File: config.mk
export PLATFORM = ihp-sg13g2
export DESIGN_NAME = move_sequencer
export DESIGN_NICKNAME = d
export VERILOG_FILES = /design/src/rtl/tile_pkg.sv /design/src/rtl/move_fifo.sv /design/src/rtl/move_sequencer.sv
export SDC_FILE = /design/constraint.sdc
export NUM_CORES = 1
export LEC_CHECK = 0
export BUFFER_PORTS_ARGS = -buffer_cell sg13g2_buf_2
export CORE_MARGIN = 30
export CORE_UTILIZATION = 55
export CTS_BUF_LIST = sg13g2_buf_16
export DETAILED_ROUTE_END_ITERATION = 6
export PLACE_DENSITY = 0.91
export SLEW_MARGIN = 40
export SYNTH_ARGS = -nofsm -noshare
export SYNTH_HDL_FRONTEND = slang
export SYNTH_HIERARCHICAL = 1
export SYNTH_SLANG_ARGS = --single-unit
export TNS_END_PERCENT = 5
File: constraint.sdc
create_clock -name clk -period 2.7 [get_ports clk]
set_input_delay 0.81 -clock clk [delete_from_list [all_inputs] [get_ports clk]]
set_output_delay 0.81 -clock clk [all_outputs]
set_load 0.05 [all_outputs]
File: src/rtl/tile_pkg.sv
// tile_pkg: shared types and helpers for the 3x3 sliding-tile puzzle.
//   dir_t            2-bit move code (LEFT/RIGHT/UP/DOWN)
//   loc_t            4-bit space position {row[1:0], col[1:0]}
//   SPACE_LOC_RESET  bottom-right corner, matching the core's reset
//   move_legal()     1 if moving the space in direction d stays on the board
//   move_apply()     space position after a legal move
package tile_pkg;

   typedef logic [1:0] dir_t;
   typedef logic [3:0] loc_t;

   localparam dir_t LEFT  = 2'b00;
   localparam dir_t RIGHT = 2'b01;
   localparam dir_t UP    = 2'b10;
   localparam dir_t DOWN  = 2'b11;

   localparam loc_t SPACE_LOC_RESET = 4'b1010;

   function automatic logic move_legal(loc_t loc, dir_t d);
      logic [1:0] row;
      logic [1:0] col;
      logic       ok;
      row = loc[3:2];
      col = loc[1:0];
      case (d)
         LEFT:    ok = (col != 2'd0);
         RIGHT:   ok = (col <  2'd2);
         UP:      ok = (row != 2'd0);
         default: ok = (row <  2'd2);
      endcase
      return ok;
   endfunction

   // Caller guarantees legality, so no clamping is needed here.
   function automatic loc_t move_apply(loc_t loc, dir_t d);
      logic [1:0] row;
      logic [1:0] col;
      row = loc[3:2];
      col = loc[1:0];
      case (d)
         LEFT:    col = col - 2'd1;
         RIGHT:   col = col + 2'd1;
         UP:      row = row - 2'd1;
         default: row = row + 2'd1;
      endcase
      return {row, col};
   endfunction

endpackage

File: src/rtl/move_fifo.sv
// move_fifo: DEPTH x 2-bit circular FIFO of move commands.
//   clk, reset   clock, async active-high reset
//   i_push/i_din write request and data (ignored when full)
//   i_pop        read request (ignored when empty)
//   o_head       entry at the read pointer
//   o_full       DEPTH entries held
//   o_empty      no entries held
// No bypass: a word written on an edge is visible at o_head only afterwards.
module move_fifo
   import tile_pkg::*;
#(
   parameter int DEPTH = 8
) (
   input  logic clk,
   input  logic reset,
   input  logic i_push,
   input  dir_t i_din,
   input  logic i_pop,
   output dir_t o_head,
   output logic o_full,
   output logic o_empty
);

   localparam int AW = $clog2(DEPTH);
   localparam logic [AW:0] FULL_CNT = (AW+1)'(DEPTH);

   dir_t          r_mem [DEPTH];
   logic [AW-1:0] r_wr;
   logic [AW-1:0] r_rd;
   logic [AW:0]   r_count;
   logic          w_push;
   logic          w_pop;

   assign o_full  = (r_count == FULL_CNT);
   assign o_empty = (r_count == '0);
   assign w_push  = i_push & ~o_full;
   assign w_pop   = i_pop  & ~o_empty;
   assign o_head  = r_mem[r_rd];

   // Storage needs no reset: count gates every read.
   always_ff @(posedge clk) begin
      if (w_push) r_mem[r_wr] <= i_din;
   end

   // Pointers wrap naturally since DEPTH is a power of two.
   always_ff @(posedge clk or posedge reset) begin
      if (reset) begin
         r_wr    <= '0;
         r_rd    <= '0;
         r_count <= '0;
      end else begin
         if (w_push) r_wr <= r_wr + AW'(1);
         if (w_pop)  r_rd <= r_rd + AW'(1);
         case ({w_push, w_pop})
            2'b10:   r_count <= r_count + (AW+1)'(1);
            2'b01:   r_count <= r_count - (AW+1)'(1);
            default: r_count <= r_count;
         endcase
      end
   end

endmodule

File: src/rtl/move_sequencer.sv
// move_sequencer: buffers host move commands and issues at most one legal
// move per cycle to the puzzle core, tracking the space position in a shadow
// register so moves that would leave the board are dropped and counted.
//   clk, reset          clock, async active-high reset
//   in_dir/in_valid     move request; accepted when in_ready
//   in_ready            FIFO not full
//   hold                stall issue (FIFO still fills)
//   dir/dir_valid       registered move to the core
//   space_loc           shadow space position {row,col}
//   move_count          legal moves issued (saturating)
//   drop_count          illegal moves discarded (saturating)
//   empty               FIFO empty
module move_sequencer
   import tile_pkg::*;
#(
   parameter int DEPTH = 8,
   parameter int CNT_W = 16
) (
   input  logic             clk,
   input  logic             reset,
   input  logic [1:0]       in_dir,
   input  logic             in_valid,
   output logic             in_ready,
   input  logic             hold,
   output logic [1:0]       dir,
   output logic             dir_valid,
   output logic [3:0]       space_loc,
   output logic [CNT_W-1:0] move_count,
   output logic [CNT_W-1:0] drop_count,
   output logic             empty
);

   dir_t             w_head;
   logic             w_full;
   logic             w_empty;
   logic             w_pop;
   logic             w_legal;

   dir_t             r_dir;
   logic             r_dir_valid;
   loc_t             r_space;
   logic [CNT_W-1:0] r_move_count;
   logic [CNT_W-1:0] r_drop_count;

   assign in_ready = ~w_full;
   assign w_pop    = ~w_empty & ~hold;
   assign w_legal  = move_legal(r_space, w_head);

   move_fifo #(.DEPTH(DEPTH)) u_fifo (
      .clk     (clk),
      .reset   (reset),
      .i_push  (in_valid),
      .i_din   (in_dir),
      .i_pop   (w_pop),
      .o_head  (w_head),
      .o_full  (w_full),
      .o_empty (w_empty)
   );

   always_ff @(posedge clk or posedge reset) begin
      if (reset) begin
         r_dir        <= LEFT;
         r_dir_valid  <= 1'b0;
         r_space      <= SPACE_LOC_RESET;
         r_move_count <= '0;
         r_drop_count <= '0;
      end else begin
         // dir_valid is a one-cycle strobe; dir keeps the last legal move.
         r_dir_valid <= 1'b0;
         if (w_pop) begin
            if (w_legal) begin
               r_dir       <= w_head;
               r_dir_valid <= 1'b1;
               r_space     <= move_apply(r_space, w_head);
               if (r_move_count != '1) r_move_count <= r_move_count + CNT_W'(1);
            end else begin
               if (r_drop_count != '1) r_drop_count <= r_drop_count + CNT_W'(1);
            end
         end
      end
   end

   assign dir        = r_dir;
   assign dir_valid  = r_dir_valid;
   assign space_loc  = r_space;
   assign move_count = r_move_count;
   assign drop_count = r_drop_count;
   assign empty      = w_empty;

endmodule
==> results of run 1 <==
cells by family after synthesis:
logic type | synth area share
compound gates | 0.0464
buf+inv | 0.0304
flops | 0.562
simple gates | 0.169
other cells | 0.00128
mux | 0.107
xor+xnor | 0.0845
worst max path at each step:
stage | from | endpoint
finish | u_fifo/r_rd[0] | drop_count[11]
global placement | hold | drop_count[3]
floorplan | u_fifo/r_rd[0] | drop_count[11]
CTS | u_fifo/r_rd[0] | drop_count[11]
detailed placement | u_fifo/r_rd[0] | drop_count[11]
global route | u_fifo/r_rd[0] | drop_count[3]
worst max-delay path, delay by kind of cell (launching register included):
family | cells | cell delay, ns
mux | 2 | 0.51
compound gates | 2 | 0.39
flops | 1 | 0.33
simple gates | 3 | 0.58
xor+xnor | 1 | 0.12
cell type report:
cell class / count / area share
tie cells: 16 / 0.0165
inverters: 20 / 0.0165
clock inverters: 15 / 0.0116
multi-input cells: 184 / 0.327
flip-flops and latches: 65 / 0.452
repair buffers: 53 / 0.0665
clock buffers: 17 / 0.110
flip-flops by register name (all words and copies together), names as in the netlist:
signal          cells
drop_count         16
move_count         16
u_fifo/r_mem       16
space_loc           4
u_fifo/r_count      4
u_fifo/r_rd         3
u_fifo/r_wr         3
dir                 2
dir_valid           1
synth_stat cells, drive strengths merged, types with 2 or more instances:
library cell   n
dfrbpq        65
nor2           7
mux4           4
nand2b         5
nand3         19
nor2b          5
xnor2         22
o21ai          7
and4           7
a21oi         12
nand2         21
a221oi         2
or3            2
buf            5
a22oi          3
or2            2
inv           20
nand4          7
nor3           5
mux2          25
and2           9
xor2          11
and3           6
power by group:
group | switching [mW] | internal, mW
clock | 0.357 | 0.923
combinational | 0.640 | 0.475
sequential | 0.198 | 1.75
metrics by stage:
stage               area (sq um)  total power, mW  std cells  utilization
finish                      7040             4.35        370        0.711
global route                7040             4.52        370        0.711
CTS                         7040             4.37        370        0.711
detailed placement          6190             3.07        338        0.625
global placement            6190             3.03        338        0.625
floorplan                   5780             2.80        290            -
routing by layer:
| metal | track usage | vias to the layer above |
|---|---|---|
| Metal1 | - | 1169 |
| Metal2 | 0.142 | 1041 |
| Metal3 | 0.0801 | 42 |
| Metal4 | 0.00190 | 0 |
| Metal5 | 0 | - |
==> impl_metrics.env, run 1 <==
export IMPL_status="complete, but fails checks"
export IMPL_violations="max-fanout violations"
export IMPL_end_kind="flop"
export IMPL_final_cell_mix="dfrbpq_1 (65), buf_2 (46), inv_1 (33), mux2_1 (25), xnor2_1 (22)"
export IMPL_hold_class="flop to flop"
export IMPL_yosys_warnings=4
export IMPL_postCtsSetupBuffers=0
export IMPL_cp_cell_sequence="mux4_1 -> mux2_1 -> nor2_1 -> a21oi_2 -> a22oi_1 -> and4_2 -> nand3_1 -> xnor2_1"
export IMPL_ir_drop_mv=5.05
export IMPL_track_usage=0.0542
export IMPL_synth_top_area_frac=0.562
export IMPL_fp_dieW_um=162
export IMPL_reg2reg_slack_ns=0.67
export IMPL_fin_setup_tns_ns=0
export IMPL_drt_initial_drc_count=167
export IMPL_fmax_mhz=492
export IMPL_reg2reg_depth=8
export IMPL_setup_viol=0
export IMPL_reg2reg_to="drop_count[11]"
export IMPL_wl_metal3_um=4110
export IMPL_num_rows=26
export IMPL_worst_pin_slew_ns=0.336
export IMPL_hold_viol_final=0
export IMPL_timing_hold_ws_ns=0.291
export IMPL_cap_violations=0
export IMPL_finClkSkew_ns=0.0170
export IMPL_tap_cell_count=0
export IMPL_post_place_ws_ns=0.734
export IMPL_clock_sinks=65
export IMPL_start_util=0.572
export IMPL_fp_dieH_um=162
export IMPL_whs_endpoint="move_count[3]"
export IMPL_grt_pass1_vias=2292
export IMPL_firstDrtPassIters=4
export IMPL_viasPerCell=6.09
export IMPL_cts_clk_slew_worst_paths_ns=0.02
export IMPL_overflow=0
export IMPL_fp_coreArea_sq_um=9910
export IMPL_leakagePower_nw=236
export IMPL_slew_headroom=0.866
export IMPL_final_layout_size_suffix_gt1_frac=0.205
export IMPL_synth_area_top_cells="dfrbpq_1 (56%), mux2_1 (8.0%), xnor2_1 (5.6%)"
export IMPL_numPortBuffers=46
export IMPL_grt_max_degree=17
export IMPL_wl_um=10100
export IMPL_cts_root_buf="buf_16"
export IMPL_diodes=0
export IMPL_powerDensity_nw_per_um2=617
export IMPL_vias=2252
export IMPL_die_area_sq_um=26100
export IMPL_yosysTopAreaCell="dfrbpq_1"
export IMPL_antenna_found_initial=0
export IMPL_syn_to_final_growth_pct=24.2
export IMPL_whs_path_depth=1
export IMPL_avgSynthCellArea_sq_um=20.6
export IMPL_r2r_start="u_fifo/r_rd[0]"
export IMPL_path_class="flop to flop"
export IMPL_required_ns=2.80
export IMPL_syn_area_sq_um=5670
export IMPL_io_pins=47
export IMPL_multi_input_area_sq_um=2300
export IMPL_seq_area_frac_synth=0.562
export IMPL_grt_first_pass_wirelength_um=15700
export IMPL_area_sequential_sq_um=3180
export IMPL_cts_max_path_buffers=2
export IMPL_cp_arrival_ns=2.13
export IMPL_finalCriticalPeriod_ns=2.03
export IMPL_timing_final_crit_share=0.753
export IMPL_start_kind="flop"
export IMPL_synth_seq_cells=65
export IMPL_cts_hold_buf=0
export IMPL_syn_instance_count=275
export IMPL_cts_repair_resized=0
export IMPL_cpPeakStageDelay_ns=0.33
export IMPL_worst_slack_ns=0.668
export IMPL_crit_path_max_fanout=7
export IMPL_wl_metal4_um=242
export IMPL_synth_cell_type_count=37
export IMPL_cts_made_buffers=17
export IMPL_hpwl_um=7310
export IMPL_remaining_drc_errors=0
export IMPL_gp_congestion=0.518
export IMPL_clock_latency_ns=0.22
export IMPL_drt_metal2_wl_um=5720
export IMPL_antenna_left=0
export IMPL_maxUsedRoutingLayer="Metal4"
export IMPL_cts_tree="built"
export IMPL_hp_start="move_count[3]"
export IMPL_fill_cells=414
export IMPL_nets=363
export IMPL_drv_fanout=1
export IMPL_cp_slowest_cell="dfrbpq_1"
export IMPL_rsz0062_at_grt="no"
export IMPL_slew_violations=0
export IMPL_synth_ff_type="dfrbpq_1"
export IMPL_drt_wirelength_per_cell_um=27.2
export IMPL_htreeDepth=4
export IMPL_layout_commonest_cell="dfrbpq_1"
Note: power is estimated with default switching activity, not from simulation.
==> run 2, diff against run 1 <==
--- a/config.mk
+++ b/config.mk
@@ -7,10 +7,10 @@
 export LEC_CHECK = 0
 export BUFFER_PORTS_ARGS = -buffer_cell sg13g2_buf_2
 export CORE_MARGIN = 30
-export CORE_UTILIZATION = 55
+export CORE_UTILIZATION = 51
 export CTS_BUF_LIST = sg13g2_buf_16
 export DETAILED_ROUTE_END_ITERATION = 6
-export PLACE_DENSITY = 0.91
+export PLACE_DENSITY = 0.89
 export SLEW_MARGIN = 40
 export SYNTH_ARGS = -nofsm -noshare
 export SYNTH_HDL_FRONTEND = slang
==> constraint.sdc (replaced) <==
create_clock -name clk -period 1.67 [get_ports clk]
set_input_delay 0.501 -clock clk [delete_from_list [all_inputs] [get_ports clk]]
set_output_delay 0.501 -clock clk [all_outputs]
set_load 0.05 [all_outputs]
==> run 2 against run 1 <==
Net effect:
- first-iteration DRC count down 39%
- critical path type unchanged
- largest cell class unchanged
- via count rose by 4.3%
- the run still ends with max-fanout violations unresolved
- highest routed layer unchanged
- wire length increased by 2.8%
==> impl_metrics.env, run 2 (same netlist as run 1, synthesis figures left out) <==
export IMPL_syn_to_final_growth_pct=27.4
export IMPL_grt_max_degree=17
export IMPL_crit_path_max_fanout=6
export IMPL_worst_path_buf_inv=0
export IMPL_drt_wirelength_per_cell_um=26.5
export IMPL_firstDrtPassIters=4
export IMPL_cp_cell_sequence="mux4_1 -> mux2_2 -> or3_1 -> a22oi_1 -> and4_2 -> nand3_1 -> xnor2_1"
export IMPL_end_kind="flop"
export IMPL_clock_latency_ns=0.22
export IMPL_fp_coreArea_sq_um=10700
export IMPL_timing_hold_ws_ns=0.282
export IMPL_vias=2349
export IMPL_wl_um=10400
export IMPL_crit_family="simple AND/OR/NAND/NOR gates"
export IMPL_io_pins=47
export IMPL_worst_pin_slew_ns=0.248
export IMPL_rsz0062_at_grt="yes"
export IMPL_path_class="flop to flop"
export IMPL_reg2reg_slack_ns=0.05
export IMPL_nets=384
export IMPL_tap_cell_count=0
export IMPL_viasPerCell=6.01
export IMPL_track_usage=0.0533
export IMPL_drt_initial_drc_count=102
export IMPL_drv_fanout=1
export IMPL_setup_viol=0
export IMPL_die_area_sq_um=27400
export IMPL_fill_cells=467
export IMPL_cp_arrival_ns=1.71
export IMPL_antenna_found_initial=0
export IMPL_clock_sinks=65
export IMPL_cts_made_buffers=17
export IMPL_required_ns=1.76
export IMPL_gp_congestion=0.525
export IMPL_ir_drop_mv=7.95
export IMPL_fp_dieH_um=165
export IMPL_final_cell_mix="dfrbpq_1 (63), buf_2 (49), inv_1 (32), mux2_1 (24), buf_1 (24)"
export IMPL_num_rows=27
export IMPL_cts_max_path_buffers=2
export IMPL_violations="max-fanout violations"
export IMPL_grt_first_pass_wirelength_um=15900
export IMPL_overflow=0
export IMPL_layout_commonest_cell="dfrbpq_1"
export IMPL_slew_headroom=0.901
export IMPL_grt_pass1_vias=2362
export IMPL_status="complete, but fails checks"
export IMPL_cp_slowest_cell="and4_2"
export IMPL_cpPeakStageDelay_ns=0.26
export IMPL_cts_tree="built"
export IMPL_finClkSkew_ns=0.0155
export IMPL_leakagePower_nw=280
export IMPL_remaining_drc_errors=0
export IMPL_htreeDepth=4
export IMPL_numPortBuffers=46
export IMPL_final_layout_size_suffix_gt1_frac=0.220
export IMPL_fin_util=0.673
export IMPL_hpwl_um=7560
export IMPL_cap_violations=0
export IMPL_powerDensity_nw_per_um2=997
export IMPL_start_kind="flop"
export IMPL_cts_clk_slew_worst_paths_ns=0.02
export IMPL_diodes=0
export IMPL_cts_root_buf="buf_16"
export IMPL_antenna_left=0
export IMPL_finalCriticalPeriod_ns=1.62
export IMPL_start_util=0.528
export IMPL_hold_class="flop to flop"
export IMPL_slew_violations=0
export IMPL_timing_final_crit_share=0.967
export IMPL_fmax_mhz=619
export IMPL_hold_viol_final=0
export IMPL_fp_dieW_um=165
run 2: cell count changes in the layout (fill, tap and decap cells not counted), moves of 2 or more:
cell	before	now
dfrbpq_1	65	63
buf_2	46	49
buf_1	7	24
dfrbpq_2	0	2
run 2: path summary, 6_finish.rpt:
check,from,end,depth (start not counted)
worst max-delay path,u_fifo/r_rd[0],drop_count[11],7
worst min-delay path,move_count[10],move_count[10],1
worst max register to register,u_fifo/r_rd[0],drop_count[11],7
worst min register to register,move_count[10],move_count[10],1
max in group asynchronous,reset,dir[1],4
min in group asynchronous,reset,u_fifo/r_rd[1],2
run 2: layer usage:
layer / vias to the layer above / track usage / wire (um)
Metal1: 1213 / - / -
Metal2: 1069 / 0.143 / 5730
Metal5: - / 0 / 0
Metal3: 67 / 0.0772 / 4300
Metal4: 0 / 0.000673 / 328
run 2: cell type report:
class | instances | area [sq um] | area share
clock buffers | 17 | 771 | 0.107
flip-flops and latches | 65 | 3190 | 0.442
inverters | 20 | 118 | 0.0163
multi-input cells | 184 | 2310 | 0.320
repair buffers | 74 | 633 | 0.0877
tie cells | 16 | 116 | 0.0161
clock inverters | 15 | 81.6 | 0.0113
run 2: power by group:
part | total (mW) | switching, mW | internal (mW)
Combinational | 1.98 | 1.10 | 0.876
Clock | 2.07 | 0.576 | 1.49
Sequential | 3.15 | 0.313 | 2.84
Total | 7.20 | 1.99 | 5.21
run 2: repair_timing:
item                                    CTS  global route
setup buffers                             2             3
pin swaps                                 3             6
endpoints found under the setup margin    3            20
hold buffers                              0             0
resized for setup                         2             4
run 2: metrics by stage:
step                      instance area, sq um  total power, mW  instances  setup slack (ns)  TNS [ns]
final                                     7220             7.20        391            0.0549         0
after global routing                      7220             7.49        391           -0.0139   -0.0177
after CTS                                 7190             7.20        388           0.00741         0
after detailed placement                  6320             5.09        354           -0.0343   -0.0610
after global placement                    6320             5.02        354            0.0416         0
after floorplan                           5800             4.56        290            0.0199         0
==> run 3, diff against run 2 <==
--- a/config.mk
+++ b/config.mk
@@ -9,8 +9,10 @@
 export CORE_MARGIN = 30
 export CORE_UTILIZATION = 51
 export CTS_BUF_LIST = sg13g2_buf_16
+export CTS_CLUSTER_SIZE = 7
 export DETAILED_ROUTE_END_ITERATION = 6
 export PLACE_DENSITY = 0.89
+export RECOVER_POWER = 100
 export SLEW_MARGIN = 40
 export SYNTH_ARGS = -nofsm -noshare
 export SYNTH_HDL_FRONTEND = slang
==> run 3 against run 2 <==
Net effect:
- the flow still finishes with violations (max-fanout violations)
- combinational power fell by 3%
- worst setup slack got worse by 0.0069 ns
- critical path type unchanged
- largest power group unchanged
- non-clock buffer count did not move
- die area did not move
- total power fell by 0.86%
==> impl_metrics.env, run 3 (same netlist as run 1, synthesis figures left out) <==
export IMPL_start_util=0.528
export IMPL_viasPerCell=5.98
export IMPL_cp_cell_sequence="mux4_1 -> mux2_2 -> or3_1 -> a22oi_1 -> and4_2 -> nand3_1 -> xnor2_1"
export IMPL_hold_viol_final=0
export IMPL_r2r_start="u_fifo/r_rd[0]"
export IMPL_fin_setup_tns_ns=0
export IMPL_rsz0062_at_grt="yes"
export IMPL_remaining_drc_errors=0
export IMPL_end_kind="flop"
export IMPL_timing_final_crit_share=0.971
export IMPL_numPortBuffers=46
export IMPL_finClkSkew_ns=0.0155
export IMPL_clock_latency_ns=0.22
export IMPL_maxUsedRoutingLayer="Metal4"
export IMPL_worst_pin_slew_ns=0.321
export IMPL_cts_tree="built"
export IMPL_cap_violations=0
export IMPL_ir_drop_mv=10.7
export IMPL_drt_wirelength_per_cell_um=26.3
export IMPL_hpwl_um=7560
export IMPL_fp_dieW_um=165
export IMPL_cts_clk_slew_worst_paths_ns=0.02
export IMPL_reg2reg_slack_ns=0.05
export IMPL_slew_headroom=0.872
export IMPL_io_pins=47
export IMPL_fp_coreArea_sq_um=10700
export IMPL_place_area_sq_um=6320
export IMPL_fin_area_sq_um=7120
export IMPL_status="complete, but fails checks"
export IMPL_grt_first_pass_wirelength_um=15900
export IMPL_cts_max_path_buffers=2
export IMPL_required_ns=1.76
export IMPL_drt_metal2_wl_um=5720
export IMPL_vias=2340
export IMPL_cts_root_buf="buf_16"
export IMPL_cts_made_buffers=17
export IMPL_diodes=0
export IMPL_slew_violations=0
export IMPL_hp_start="move_count[10]"
export IMPL_hold_class="flop to flop"
export IMPL_cp_slowest_cell="and4_2"
export IMPL_final_cell_mix="buf_1 (65), dfrbpq_1 (63), inv_1 (32), mux2_1 (24), xnor2_1 (22)"
export IMPL_path_class="flop to flop"
export IMPL_fmax_mhz=617
export IMPL_firstDrtPassIters=6
export IMPL_overflow=0
export IMPL_leakagePower_nw=281
export IMPL_wl_metal3_um=4250
export IMPL_nets=384
export IMPL_grt_max_degree=17
export IMPL_grt_pass1_vias=2362
export IMPL_die_area_sq_um=27400
export IMPL_cp_arrival_ns=1.71
export IMPL_syn_to_final_growth_pct=25.6
export IMPL_antenna_left=0
export IMPL_instances_no_fill=391
export IMPL_start_kind="flop"
export IMPL_fp_dieH_um=165
export IMPL_powerDensity_nw_per_um2=1000
export IMPL_tap_cell_count=0
export IMPL_clock_sinks=65
export IMPL_finalCriticalPeriod_ns=1.62
export IMPL_cts_hold_buf=0
export IMPL_wl_um=10300
export IMPL_num_rows=27
export IMPL_gp_congestion=0.525
export IMPL_layout_commonest_cell="buf_1"
export IMPL_wl_metal4_um=329
export IMPL_violations="max-fanout violations"
export IMPL_post_place_cells=354
export IMPL_drt_initial_drc_count=107
export IMPL_crit_path_max_fanout=6
export IMPL_htreeDepth=4
export IMPL_cpPeakStageDelay_ns=0.26
export IMPL_setup_viol=0
export IMPL_antenna_found_initial=0
export IMPL_track_usage=0.0533
export IMPL_cp_startpoint="u_fifo/r_rd[0]"
export IMPL_final_layout_size_suffix_gt1_frac=0.105
export IMPL_drv_fanout=1
[run 3: cell types whose count changed in the layout (fill, tap and decap cells not counted)]
cell     before  now
a21oi_1       9   11
and2_2        2    1
buf_1        24   65
and2_1        7    8
nor3_1        1    2
nor3_2        4    3
buf_2        49    9
buf_4         1    0
a21oi_2       3    1
[run 3: repair_timing]
item,in CTS,in global routing
setup buffers,2,3
pin swaps,3,6
endpoints found under the setup margin,3,20
resized for setup,2,4
[run 3: worst max-delay path: cells and delay by family, from the launching register on]
| family | cells | cell delay [ns] |
|---|---|---|
| xor+xnor | 1 | 0.13 |
| compound gates | 1 | 0.16 |
| flops | 1 | 0.21 |
| mux | 2 | 0.42 |
| simple gates | 3 | 0.59 |
[run 3: report_power, final]
| part | switching, mW | total (mW) | internal (mW) |
|---|---|---|---|
| Combinational | 1.09 | 1.92 | 0.826 |
| Clock | 0.578 | 2.07 | 1.49 |
| Sequential | 0.308 | 3.15 | 2.84 |
[run 3: path summary, 6_finish.rpt]
| kind | end | cells past startpoint |
|---|---|---|
| max | drop_count[11] | 7 |
| min | move_count[10] | 1 |
| max reg2reg | drop_count[11] | 7 |
| min reg2reg | move_count[10] | 1 |
| max in group asynchronous | move_count[6] | 4 |
| min in group asynchronous | u_fifo/r_rd[1] | 2 |
[run 3: layout make-up]
class | instances | area (sq um)
Clock buffer | 17 | 771
Clock inverter | 15 | 81.6
Fill cell | 493 | 3610
Inverter | 20 | 118
Multi-Input combinational cell | 184 | 2290
Sequential cell | 65 | 3190
Tie cell | 16 | 116
Timing Repair Buffer | 74 | 553
[run 3: metrics by stage]
stage / util / hold WS [ns] / total power, mW / setup WS (ns)
3_5_place_dp: 0.589 / 0.282 / 5.09 / -0.0343
5_1_grt: 0.664 / 0.310 / 7.43 / -0.0139
4_1_cts: 0.670 / 0.285 / 7.20 / 0.00741
6_report: 0.664 / 0.280 / 7.14 / 0.0481
3_3_place_gp: 0.589 / 0.278 / 5.02 / 0.0416
2_1_floorplan: - / 0.285 / 4.56 / 0.0199
[run 3: routing by layer]
metal | global-route usage | up-vias
Metal4 | 0.000673 | 0
Metal3 | 0.0772 | 71
Metal5 | 0 | -
Metal2 | 0.143 | 1058
Metal1 | - | 1211
